==> config.mk <==
export PLATFORM = ihp-sg13g2
export DESIGN_NAME = fp_multiplier_pipe_flat
export DESIGN_NICKNAME = d
export VERILOG_FILES = /design/src/rtl/fp_pkg.sv /design/src/rtl/fp_multiplier_pipe_if.sv /design/src/rtl/fp_round_rne.sv /design/src/rtl/fp_multiplier_pipe.sv /design/src/flat_wrapper.sv
export SDC_FILE = /design/constraint.sdc
export NUM_CORES = 2
export LEC_CHECK = 0
export ABC_AREA = 1
export BUFFER_PORTS_ARGS = -buffer_cell sg13g2_buf_2
export CAP_MARGIN = 5
export CORE_ASPECT_RATIO = 1.5
export CORE_MARGIN = 25
export CORE_UTILIZATION = 66
export DETAILED_ROUTE_END_ITERATION = 6
export GPL_ROUTABILITY_DRIVEN = 0
export HOLD_SLACK_MARGIN = 0.05
export MAX_ROUTING_LAYER = Metal4
export PLACE_DENSITY_LB_ADDON = 0.25
export SYNTH_ARGS = -nofsm -noshare
export SYNTH_HDL_FRONTEND = slang
export SYNTH_HIERARCHICAL = 1
export SYNTH_SLANG_ARGS = --single-unit
==> constraint.sdc <==
create_clock -name clk_i -period 5.8 [get_ports clk_i]
set_input_delay 0.58 -clock clk_i [delete_from_list [all_inputs] [get_ports clk_i]]
set_output_delay 0.58 -clock clk_i [all_outputs]
set_load 0.05 [all_outputs]
==> src/rtl/fp_pkg.sv <==
// fp_pkg: shared definitions for the FP arithmetic unit (multiplier, adder).
// Holds default field widths, operand class encoding, binary32 canonical
// constants, exception flag bit positions and small classification helpers.
package fp_pkg;

    // Default field widths (binary32)
    localparam int EXP_W_DEF = 8;
    localparam int MAN_W_DEF = 23;

    // Exception flag vector layout: {invalid, overflow, underflow, inexact}
    localparam int FLAG_W         = 4;
    localparam int FLAG_INVALID   = 3;
    localparam int FLAG_OVERFLOW  = 2;
    localparam int FLAG_UNDERFLOW = 1;
    localparam int FLAG_INEXACT   = 0;

    // Canonical binary32 encodings
    localparam logic [31:0] QNAN_SP = 32'h7FC0_0000;
    localparam logic [31:0] INF_SP  = 32'h7F80_0000;

    // Operand / result class
    typedef enum logic [1:0] {
        CLS_ZERO = 2'd0,
        CLS_NORM = 2'd1,
        CLS_INF  = 2'd2,
        CLS_NAN  = 2'd3
    } fp_class_e;

    // Classify one operand from its field summaries; subnormals count as zero
    function automatic fp_class_e fp_classify(input logic exp_zero,
                                              input logic exp_ones,
                                              input logic man_nz);
        fp_class_e cls;
        if (exp_zero) begin
            cls = CLS_ZERO;
        end else if (exp_ones) begin
            cls = man_nz ? CLS_NAN : CLS_INF;
        end else begin
            cls = CLS_NORM;
        end
        return cls;
    endfunction

    // Class of a product given the classes of its two operands
    function automatic fp_class_e fp_mul_class(input fp_class_e ca,
                                               input fp_class_e cb);
        fp_class_e cls;
        if ((ca == CLS_NAN) || (cb == CLS_NAN)) begin
            cls = CLS_NAN;
        end else if (((ca == CLS_ZERO) && (cb == CLS_INF)) ||
                     ((ca == CLS_INF) && (cb == CLS_ZERO))) begin
            cls = CLS_NAN;
        end else if ((ca == CLS_INF) || (cb == CLS_INF)) begin
            cls = CLS_INF;
        end else if ((ca == CLS_ZERO) || (cb == CLS_ZERO)) begin
            cls = CLS_ZERO;
        end else begin
            cls = CLS_NORM;
        end
        return cls;
    endfunction

endpackage

==> src/rtl/fp_multiplier_pipe_if.sv <==
// fp_multiplier_pipe_if: valid/ready operand and result channels of the
// pipelined FP multiplier. The flags signal exists only when FPMUL_FLAGS_EN
// is defined.
interface fp_multiplier_pipe_if
    import fp_pkg::*;
#(
    parameter int EXP_W = EXP_W_DEF,
    parameter int MAN_W = MAN_W_DEF
);
    localparam int W = 1 + EXP_W + MAN_W;

    logic         in_valid;
    logic         in_ready;
    logic [W-1:0] a;
    logic [W-1:0] b;
    logic         out_valid;
    logic         out_ready;
    logic [W-1:0] result;
`ifdef FPMUL_FLAGS_EN
    logic [FLAG_W-1:0] flags;
`endif

    // Producer of operands / consumer of results
    modport master (
        output in_valid, a, b, out_ready,
        input  in_ready, out_valid, result
`ifdef FPMUL_FLAGS_EN
        , input flags
`endif
    );

    // The multiplier itself
    modport slave (
        input  in_valid, a, b, out_ready,
        output in_ready, out_valid, result
`ifdef FPMUL_FLAGS_EN
        , output flags
`endif
    );

endinterface

==> src/rtl/fp_round_rne.sv <==
// fp_round_rne: round-to-nearest-even and pack for a normalised significand.
// Takes the fraction bits, guard/round/sticky and a biased exponent carried in
// two extra two's-complement bits; produces the packed word with overflow to
// signed infinity and flush-to-zero below the minimum normal. Shared with the
// FP adder. Flag outputs exist only when FPMUL_FLAGS_EN is defined.
module fp_round_rne
    import fp_pkg::*;
#(
    parameter int EXP_W = EXP_W_DEF,
    parameter int MAN_W = MAN_W_DEF
) (
    input  logic                   sign_i,
    input  logic [EXP_W+1:0]       exp_i,
    input  logic [MAN_W-1:0]       frac_i,
    input  logic                   guard_i,
    input  logic                   round_i,
    input  logic                   sticky_i,
    output logic [EXP_W+MAN_W:0]   value_o
`ifdef FPMUL_FLAGS_EN
    ,
    output logic                   overflow_o,
    output logic                   underflow_o,
    output logic                   inexact_o
`endif
);

    localparam logic [EXP_W+1:0] EXP_MAX = {2'b00, {EXP_W{1'b1}}};
    localparam logic [EXP_W+1:0] EXP_MIN = {{(EXP_W+1){1'b0}}, 1'b1};

    logic             inc_s;
    logic [MAN_W:0]   frac_r_s;
    logic [EXP_W+1:0] exp_r_s;
    logic             ovf_s;
    logic             unf_s;

    // RNE increment; a fraction carry-out bumps the exponent, then range check
    always_comb begin
        inc_s    = guard_i & (round_i | sticky_i | frac_i[0]);
        frac_r_s = {1'b0, frac_i} + {{MAN_W{1'b0}}, inc_s};
        exp_r_s  = exp_i + {{(EXP_W+1){1'b0}}, frac_r_s[MAN_W]};
        ovf_s    = ($signed(exp_r_s) >= $signed(EXP_MAX));
        unf_s    = ($signed(exp_r_s) <  $signed(EXP_MIN));
    end

    // Pack: infinity on overflow, signed zero on flush, otherwise normal
    always_comb begin
        if (ovf_s) begin
            value_o = {sign_i, {EXP_W{1'b1}}, {MAN_W{1'b0}}};
        end else if (unf_s) begin
            value_o = {sign_i, {(EXP_W+MAN_W){1'b0}}};
        end else begin
            value_o = {sign_i, exp_r_s[EXP_W-1:0], frac_r_s[MAN_W-1:0]};
        end
    end

`ifdef FPMUL_FLAGS_EN
    // Exception flags for the rounded value
    always_comb begin
        overflow_o  = ovf_s;
        underflow_o = unf_s;
        inexact_o   = guard_i | round_i | sticky_i | ovf_s | unf_s;
    end
`endif

endmodule

==> src/rtl/fp_multiplier_pipe.sv <==
// fp_multiplier_pipe: pipelined IEEE-754 multiplier, valid/ready handshake,
// round-to-nearest-even, subnormals treated as zero and results flushed to
// zero below the minimum normal. Ranks: operand capture -> S1 unpack/classify
// -> S2 significand product -> S3 normalise/round/pack (output register),
// giving three cycles from acceptance to out_valid. One global advance enable
// stalls every rank together, so bubbles are kept and order is preserved.
// Define FPMUL_FLAGS_EN to add the {invalid,overflow,underflow,inexact} flags.
module fp_multiplier_pipe
    import fp_pkg::*;
#(
    parameter int EXP_W = EXP_W_DEF,
    parameter int MAN_W = MAN_W_DEF
) (
    input  logic                clk_i,
    input  logic                rst_i,
    fp_multiplier_pipe_if.slave bus
);

    localparam int W   = 1 + EXP_W + MAN_W;
    localparam int EW2 = EXP_W + 2;
    localparam int MW1 = MAN_W + 1;
    localparam int PW  = 2 * MAN_W + 2;

    localparam logic [EW2-1:0] BIAS   = {3'b000, {(EXP_W-1){1'b1}}};
    localparam logic [W-1:0]   QNAN_W = {1'b0, {EXP_W{1'b1}}, 1'b1, {(MAN_W-1){1'b0}}};

    typedef struct packed {
        logic            valid;
        logic            sign;
        fp_class_e       cls;
        logic [EW2-1:0]  exp;
        logic [MW1-1:0]  man_a;
        logic [MW1-1:0]  man_b;
    } s1_t;

    typedef struct packed {
        logic            valid;
        logic            sign;
        fp_class_e       cls;
        logic [EW2-1:0]  exp;
        logic [PW-1:0]   prod;
    } s2_t;

    logic             adv_s;

    logic             in_valid_q;
    logic [W-1:0]     a_q;
    logic [W-1:0]     b_q;

    s1_t              s1_d;
    s1_t              s1_q;
    s2_t              s2_d;
    s2_t              s2_q;

    logic             out_valid_d;
    logic             out_valid_q;
    logic [W-1:0]     result_d;
    logic [W-1:0]     result_q;

    logic             sa_s;
    logic             sb_s;
    logic [EXP_W-1:0] ea_s;
    logic [EXP_W-1:0] eb_s;
    logic [MAN_W-1:0] fa_s;
    logic [MAN_W-1:0] fb_s;
    fp_class_e        ca_s;
    fp_class_e        cb_s;

    logic             hi_s;
    logic [PW-2:0]    norm_s;
    logic [EW2-1:0]   exp_n_s;
    logic [MAN_W-1:0] frac_s;
    logic             guard_s;
    logic             round_s;
    logic             sticky_s;
    logic [W-1:0]     rnd_value_s;

`ifdef FPMUL_FLAGS_EN
    logic [FLAG_W-1:0] flags_d;
    logic [FLAG_W-1:0] flags_q;
    logic              rnd_ovf_s;
    logic              rnd_unf_s;
    logic              rnd_inx_s;
`endif

    // Whole pipe moves when the output register is empty or being drained
    assign adv_s        = ~out_valid_q | bus.out_ready;
    assign bus.in_ready = adv_s;

    // S1: unpack, classify, product sign and biased exponent sum
    always_comb begin
        {sa_s, ea_s, fa_s} = a_q;
        {sb_s, eb_s, fb_s} = b_q;
        ca_s = fp_classify(ea_s == {EXP_W{1'b0}}, &ea_s, |fa_s);
        cb_s = fp_classify(eb_s == {EXP_W{1'b0}}, &eb_s, |fb_s);
        s1_d.valid = in_valid_q;
        s1_d.sign  = sa_s ^ sb_s;
        s1_d.cls   = fp_mul_class(ca_s, cb_s);
        s1_d.exp   = {2'b00, ea_s} + {2'b00, eb_s} - BIAS;
        s1_d.man_a = {1'b1, fa_s};
        s1_d.man_b = {1'b1, fb_s};
    end

    // S2: full-width unsigned significand product, class carried along
    always_comb begin
        s2_d.valid = s1_q.valid;
        s2_d.sign  = s1_q.sign;
        s2_d.cls   = s1_q.cls;
        s2_d.exp   = s1_q.exp;
        s2_d.prod  = s1_q.man_a * s1_q.man_b;
    end

    // S3 front: product lies in [1,4); shift by one and bump exponent when >= 2
    always_comb begin
        hi_s = s2_q.prod[PW-1];
        if (hi_s) begin
            norm_s  = s2_q.prod[PW-2:0];
            exp_n_s = s2_q.exp + {{(EW2-1){1'b0}}, 1'b1};
        end else begin
            norm_s  = {s2_q.prod[PW-3:0], 1'b0};
            exp_n_s = s2_q.exp;
        end
        frac_s   = norm_s[PW-2 -: MAN_W];
        guard_s  = norm_s[MAN_W];
        round_s  = norm_s[MAN_W-1];
        sticky_s = |norm_s[MAN_W-2:0];
    end

    fp_round_rne #(
        .EXP_W (EXP_W),
        .MAN_W (MAN_W)
    ) u_round (
        .sign_i      (s2_q.sign),
        .exp_i       (exp_n_s),
        .frac_i      (frac_s),
        .guard_i     (guard_s),
        .round_i     (round_s),
        .sticky_i    (sticky_s),
        .value_o     (rnd_value_s)
`ifdef FPMUL_FLAGS_EN
        ,
        .overflow_o  (rnd_ovf_s),
        .underflow_o (rnd_unf_s),
        .inexact_o   (rnd_inx_s)
`endif
    );

    // S3 back: special classes override the rounded value
    always_comb begin
        out_valid_d = s2_q.valid;
        result_d    = {W{1'b0}};
`ifdef FPMUL_FLAGS_EN
        flags_d     = {FLAG_W{1'b0}};
`endif
        case (s2_q.cls)
            CLS_NAN: begin
                result_d = QNAN_W;
`ifdef FPMUL_FLAGS_EN
                flags_d[FLAG_INVALID] = 1'b1;
`endif
            end
            CLS_INF: begin
                result_d = {s2_q.sign, {EXP_W{1'b1}}, {MAN_W{1'b0}}};
            end
            CLS_ZERO: begin
                result_d = {s2_q.sign, {(W-1){1'b0}}};
            end
            CLS_NORM: begin
                result_d = rnd_value_s;
`ifdef FPMUL_FLAGS_EN
                flags_d[FLAG_OVERFLOW]  = rnd_ovf_s;
                flags_d[FLAG_UNDERFLOW] = rnd_unf_s;
                flags_d[FLAG_INEXACT]   = rnd_inx_s;
`endif
            end
            default: begin
                result_d = QNAN_W;
            end
        endcase
    end

    // Operand capture, S1 and S2 ranks: load on advance, hold on stall
    always_ff @(posedge clk_i) begin
        if (rst_i) begin
            in_valid_q <= 1'b0;
            a_q        <= {W{1'b0}};
            b_q        <= {W{1'b0}};
            s1_q       <= s1_t'({$bits(s1_t){1'b0}});
            s2_q       <= s2_t'({$bits(s2_t){1'b0}});
        end else if (adv_s) begin
            in_valid_q <= bus.in_valid;
            a_q        <= bus.a;
            b_q        <= bus.b;
            s1_q       <= s1_d;
            s2_q       <= s2_d;
        end else begin
            in_valid_q <= in_valid_q;
            a_q        <= a_q;
            b_q        <= b_q;
            s1_q       <= s1_q;
            s2_q       <= s2_q;
        end
    end

    // Output rank: result (and flags) stay frozen while the consumer stalls
    always_ff @(posedge clk_i) begin
        if (rst_i) begin
            out_valid_q <= 1'b0;
            result_q    <= {W{1'b0}};
`ifdef FPMUL_FLAGS_EN
            flags_q     <= {FLAG_W{1'b0}};
`endif
        end else if (adv_s) begin
            out_valid_q <= out_valid_d;
            result_q    <= result_d;
`ifdef FPMUL_FLAGS_EN
            flags_q     <= flags_d;
`endif
        end else begin
            out_valid_q <= out_valid_q;
            result_q    <= result_q;
`ifdef FPMUL_FLAGS_EN
            flags_q     <= flags_q;
`endif
        end
    end

    assign bus.out_valid = out_valid_q;
    assign bus.result    = result_q;
`ifdef FPMUL_FLAGS_EN
    assign bus.flags     = flags_q;
`endif

endmodule

==> src/flat_wrapper.sv <==
// flat-port wrapper written by rule: the top's interface ports become plain ports
module fp_multiplier_pipe_flat import fp_pkg::*;
#(
    parameter int EXP_W = EXP_W_DEF,
    parameter int MAN_W = MAN_W_DEF
)
  (clk_i, rst_i, bus_in_valid, bus_a, bus_b, bus_out_ready, bus_in_ready, bus_out_valid, bus_result);
  fp_multiplier_pipe_if #(.EXP_W(EXP_W), .MAN_W(MAN_W)) bus_i ();
  input  logic clk_i;
  input  logic rst_i;
  input wire logic [$bits(bus_i.in_valid)-1:0] bus_in_valid;
  input wire logic [$bits(bus_i.a)-1:0] bus_a;
  input wire logic [$bits(bus_i.b)-1:0] bus_b;
  input wire logic [$bits(bus_i.out_ready)-1:0] bus_out_ready;
  output wire logic [$bits(bus_i.in_ready)-1:0] bus_in_ready;
  output wire logic [$bits(bus_i.out_valid)-1:0] bus_out_valid;
  output wire logic [$bits(bus_i.result)-1:0] bus_result;
  assign bus_i.in_valid = bus_in_valid;
  assign bus_i.a = bus_a;
  assign bus_i.b = bus_b;
  assign bus_i.out_ready = bus_out_ready;
  assign bus_in_ready = bus_i.in_ready;
  assign bus_out_valid = bus_i.out_valid;
  assign bus_result = bus_i.result;
  fp_multiplier_pipe #(.EXP_W(EXP_W), .MAN_W(MAN_W)) u_core (.clk_i(clk_i), .rst_i(rst_i), .bus(bus_i));
endmodule
==> results.txt <==
----------------------------------------------------
[Run status]
  Outcome ... finished clean

[Die]
  Die height ... between 400 and 500 um
  Number of I/O pins ... 102
  Starting density of the core ... approximately two thirds
  Taps Inserted ... 0
  Horizontal die dimension ... about 290 um
  Die area ... about 120,000 um^2
  Core box area ... roughly 90,000 um^2
  Floorplan row count ... 96

[Worst setup path]
  Worst r2r src ... u_core/s1_q[4]
  Worst path most repeated cell ... sg13g2_nand2_2
  Critical path capture point type ... register
  Critical Path RT ... between 5000 and 6000 ps
  Flop-to-flop setup slack ... ~910 ps
  Endpoint of the worst setup timing path ... u_core/s2_q[46]
  Count of cells along the worst register-to-register path ... 43
  CP max-delay cell ... sg13g2_nand3b_1
  Critical path launch point ... u_core/s1_q[4]
  Worst-path fanout max ... 8
  Type of the worst setup path ... register to register
  Delay contributed by the slowest stage of the critical path ... around 270 ps
  Critical Path Source Type ... register
  CP Data Arrival Time ... about 5000 ps
  Critical register-to-register path endpoint ... u_core/s2_q[46]

[Synth]
  Part of the Yosys area used for sequential elements ... 18.3%
  Count leader, synth ... sg13g2_nand2_1
  Fraction of post-synthesis cell area in the top cell type by area ... a little under a fifth
  Synth Instances ... about 5,200
  Synth warnings ... 5
  Synth Cell Area ... between 50,000 and 60,000 um^2
  Multiplexer area fraction after synthesis ... less than 1%
  Dominant synthesized flop cell ... sg13g2_dfrbpq_1
  Main combinational cell family by area after synthesis ... simple AND/OR/NAND/NOR gates
  Library cells used by synthesis ... 40
  Simple-Gate Fraction of Synth Area ... roughly 29%
  Synth cell count leaders ... sg13g2_nand2_1 (948), sg13g2_inv_1 (590), sg13g2_xor2_1 (549)
  Post-Synthesis Mean Instance Area ... 11.4 um^2
  Fraction of the mapped netlist area in compound gates ... 15.6%
  Largest area contributor in the netlist ... sg13g2_dfrbpq_1
  Synthesis-stage register bit count ... between 200 and 250
  Area share of xor/xnor cells in the synthesized design ... around 25%
  Leading post-synthesis cells by cell area ... sg13g2_dfrbpq_1 (18%), sg13g2_xor2_1 (13%), sg13g2_nand2_1 (12%), sg13g2_xnor2_1 (12%), sg13g2_a21oi_1 (7.9%)

[Power and ir drop]
  Part of the total power dissipated in combinational logic ... a little over a quarter
  Power density over the cells ... between 70 and 80 nW/um^2
  Net switching power ... between 1 and 1.5 mW
  Leakage power ... 1920 nW
  Internal power of the cells ... approximately 3.6 mW
  Switching share of power ... around 27%
  Overall Power ... slightly below 5 mW
  Peak ir drop on the vdd network ... roughly 4200 uV
  Sequential power share ... a little under half
  Clock Power Share ... between 20% and 30%

[STA]
  Top achievable clock speed ... approximately 0.20 GHz
  Max-slew headroom at the worst pin ... about 70%
  Slew at the pin closest to its max-slew limit ... 730 ps
  Tcrit/Tclk final ... 84.4%
  Final hold vios ... 0
  Clock period minus worst slack ... 4890 ps
  Final Setup Violations ... 0
  Post-route setup TNS ... 0 ps
  Number of max-fanout violations in the final report ... 0
  Unrepaired setup endpoints after global routing ... false
  Number of pins exceeding their max-slew limit in the final report ... 0
  Skew final ... around 16 ps

[Run]
  Number of violations of the max-capacitance limit ... 0

[Global route]
  Grt ovf ... 0
  Maximum number of pins on one net before global-route repair ... 9
  Global routing usage summed across all routing layers ... 17.8%
  Metal2 capacity usage during global routing ... between 30% and 40%
  Most Crowded Layer GR ... Metal2
  Wire length of the first global-routing pass ... about 190 mm
  Number of antenna violations at the first check in global routing ... 0
  Global-route Metal3 utilization ... between 10% and 20%
  Metal4 Track Usage GR ... between 2 and 2.5%
  Number of global-route vias before repair ... about 29,000

[Placement]
  HPWL after DPL ... roughly 110 mm
  Number of buffers added on ports ... a little over 100

[Clocking]
  Total of cells resized after clock tree synthesis ... 0
  Number of buffers on the longest clock path ... 3
  Clock transition time at the flip-flop clock pins of the worst setup and hold paths ... around 30 ps
  Total of hold buffers inserted after clock tree synthesis ... 0
  Source-to-sink clock delay at the later pin of the worst-skew pair ... 260 ps
  Post-CTS setup-driven buffer insertion count ... 0
  Number of H-tree levels ... 2
  Clock Root Buffer ... sg13g2_buf_16
  Sink count of the clock tree ... roughly 220
  CTS tree ... built
  Number of clock buffers inserted by TritonCTS ... 33

[Min path]
  Worst min-delay path class ... register to register
  Worst Hold Path Cells ... 2

[Cells and area]
  Number of nets at the end of the flow ... 5,610
  Filler cells ... between 4,000 and 5,000
  Inserted Diodes ... 0
  Fraction of layout cells with a size suffix above 1 ... 5.50%
  Layout-stage area growth over the synthesis result ... 3.97%

[Drt]
  Vias per cell ... roughly 5.8
  Number of nets with antenna violations after routing ... 0
  Post-route DRC ... 0
  Total wirelength of the detailed-routed design ... ~120 mm
  Detail-routed net length per standard cell ... roughly 22 um
  Total vias in the final route ... approximately 32,000
  1st-pass router iterations ... 5
  DRC violation total after the first TritonRoute iteration ... roughly 2,600

----------------------------------------------------
state kept, by name (all words and copies together), names as in the netlist:
| signal | flops |
|---|---|
| u_core/bus.out_valid | 1 |
| u_core/s1_q | 61 |
| u_core/b_q | 32 |
| u_core/bus.result | 32 |
| u_core/hi_s | 1 |
| u_core/a_q | 32 |
| u_core/out_valid_d | 1 |
| u_core/in_valid_q | 1 |
| u_core/s2_q | 60 |
cells in the final DEF (no fill, tap or decap), types with 108 or more instances in the layout:
master / instances
sg13g2_nand2_1: 948
sg13g2_inv_1: 591
sg13g2_xor2_1: 549
sg13g2_a21oi_1: 516
sg13g2_xnor2_1: 470
sg13g2_nor2_1: 419
sg13g2_o21ai_1: 295
sg13g2_buf_1: 255
sg13g2_dfrbpq_1: 221
sg13g2_tiehi: 221
sg13g2_nand3_1: 181
sg13g2_nor2b_1: 114
sg13g2_nand2b_1: 114
sg13g2_buf_2: 108
layout make-up:
| type | count | area, um^2 | share of cell area, % |
|---|---|---|---|
| flip-flops and latches | 221 | 10800 | 17.6 |
| inverters | 599 | 3280 | 5.34 |
| clock buffers | 33 | 1500 | 2.43 |
| multi-input cells | 4102 | 41400 | 67.4 |
| tie cells | 221 | 1600 | 2.61 |
| repair buffers | 364 | 2840 | 4.63 |
| clock inverters | 2 | 12.7 | 0.0206 |
metal layers:
metal / routed length (um) / vias up
Metal4: 16000 / 0
Metal2: 69300 / 13904
Metal5: 0 / -
Metal1: - / 16849
Metal3: 37800 / 1613
critical path: cells and delay by family, from the launching register on:
family	cells	cell delay, ps
and+or+nand+nor	30	2460
xor gates and xnor gates	6	980
AOI/OAI and AO/OA	5	680
buffers and inverters	2	450
DFF	1	220
how the worst min path moves through the flow:
stage	startpoint	endpoint	slack, ps
floorplan	u_core/in_valid_q	u_core/s1_q[61]	270
global placement	u_core/in_valid_q	u_core/s1_q[61]	280
detailed placement	u_core/out_valid_d	u_core/out_valid_d	290
CTS	u_core/out_valid_d	u_core/out_valid_d	300
global route	u_core/in_valid_q	u_core/in_valid_q	320
finish	u_core/in_valid_q	u_core/in_valid_q	300
power groups by stage:
stage / logic [mW] / clock network, mW / registers, mW
after floorplan: 1.12 / 0 / 2.27
after global placement: 1.29 / 0 / 2.30
after CTS: 1.32 / 1.29 / 2.28
final: 1.33 / 1.29 / 2.28
after global routing: 1.46 / 1.35 / 2.30
after detailed placement: 1.32 / 0 / 2.30
stage by stage:
step           util [%]  hold WS [ps]  setup WS, ps  instances  area [um^2]
6_report           69.5           299           905       5542        61500
5_1_grt            69.5           319           404       5542        61500
4_1_cts            69.5           299           943       5542        61500
3_5_place_dp       67.8           290           994       5507        60000
3_3_place_gp       67.8           283          1150       5507        60000
2_1_floorplan         -           268          1840       5400        60800
logic make-up after synthesis:
| group | count (synthesis) |
|---|---|
| mux | 21 |
| flops | 221 |
| xor+xnor | 1019 |
| simple gates | 2098 |
| buf+inv | 856 |
| compound gates | 964 |
| other cells | 1 |
No activity file was read; power rests on OpenSTA's default activity.
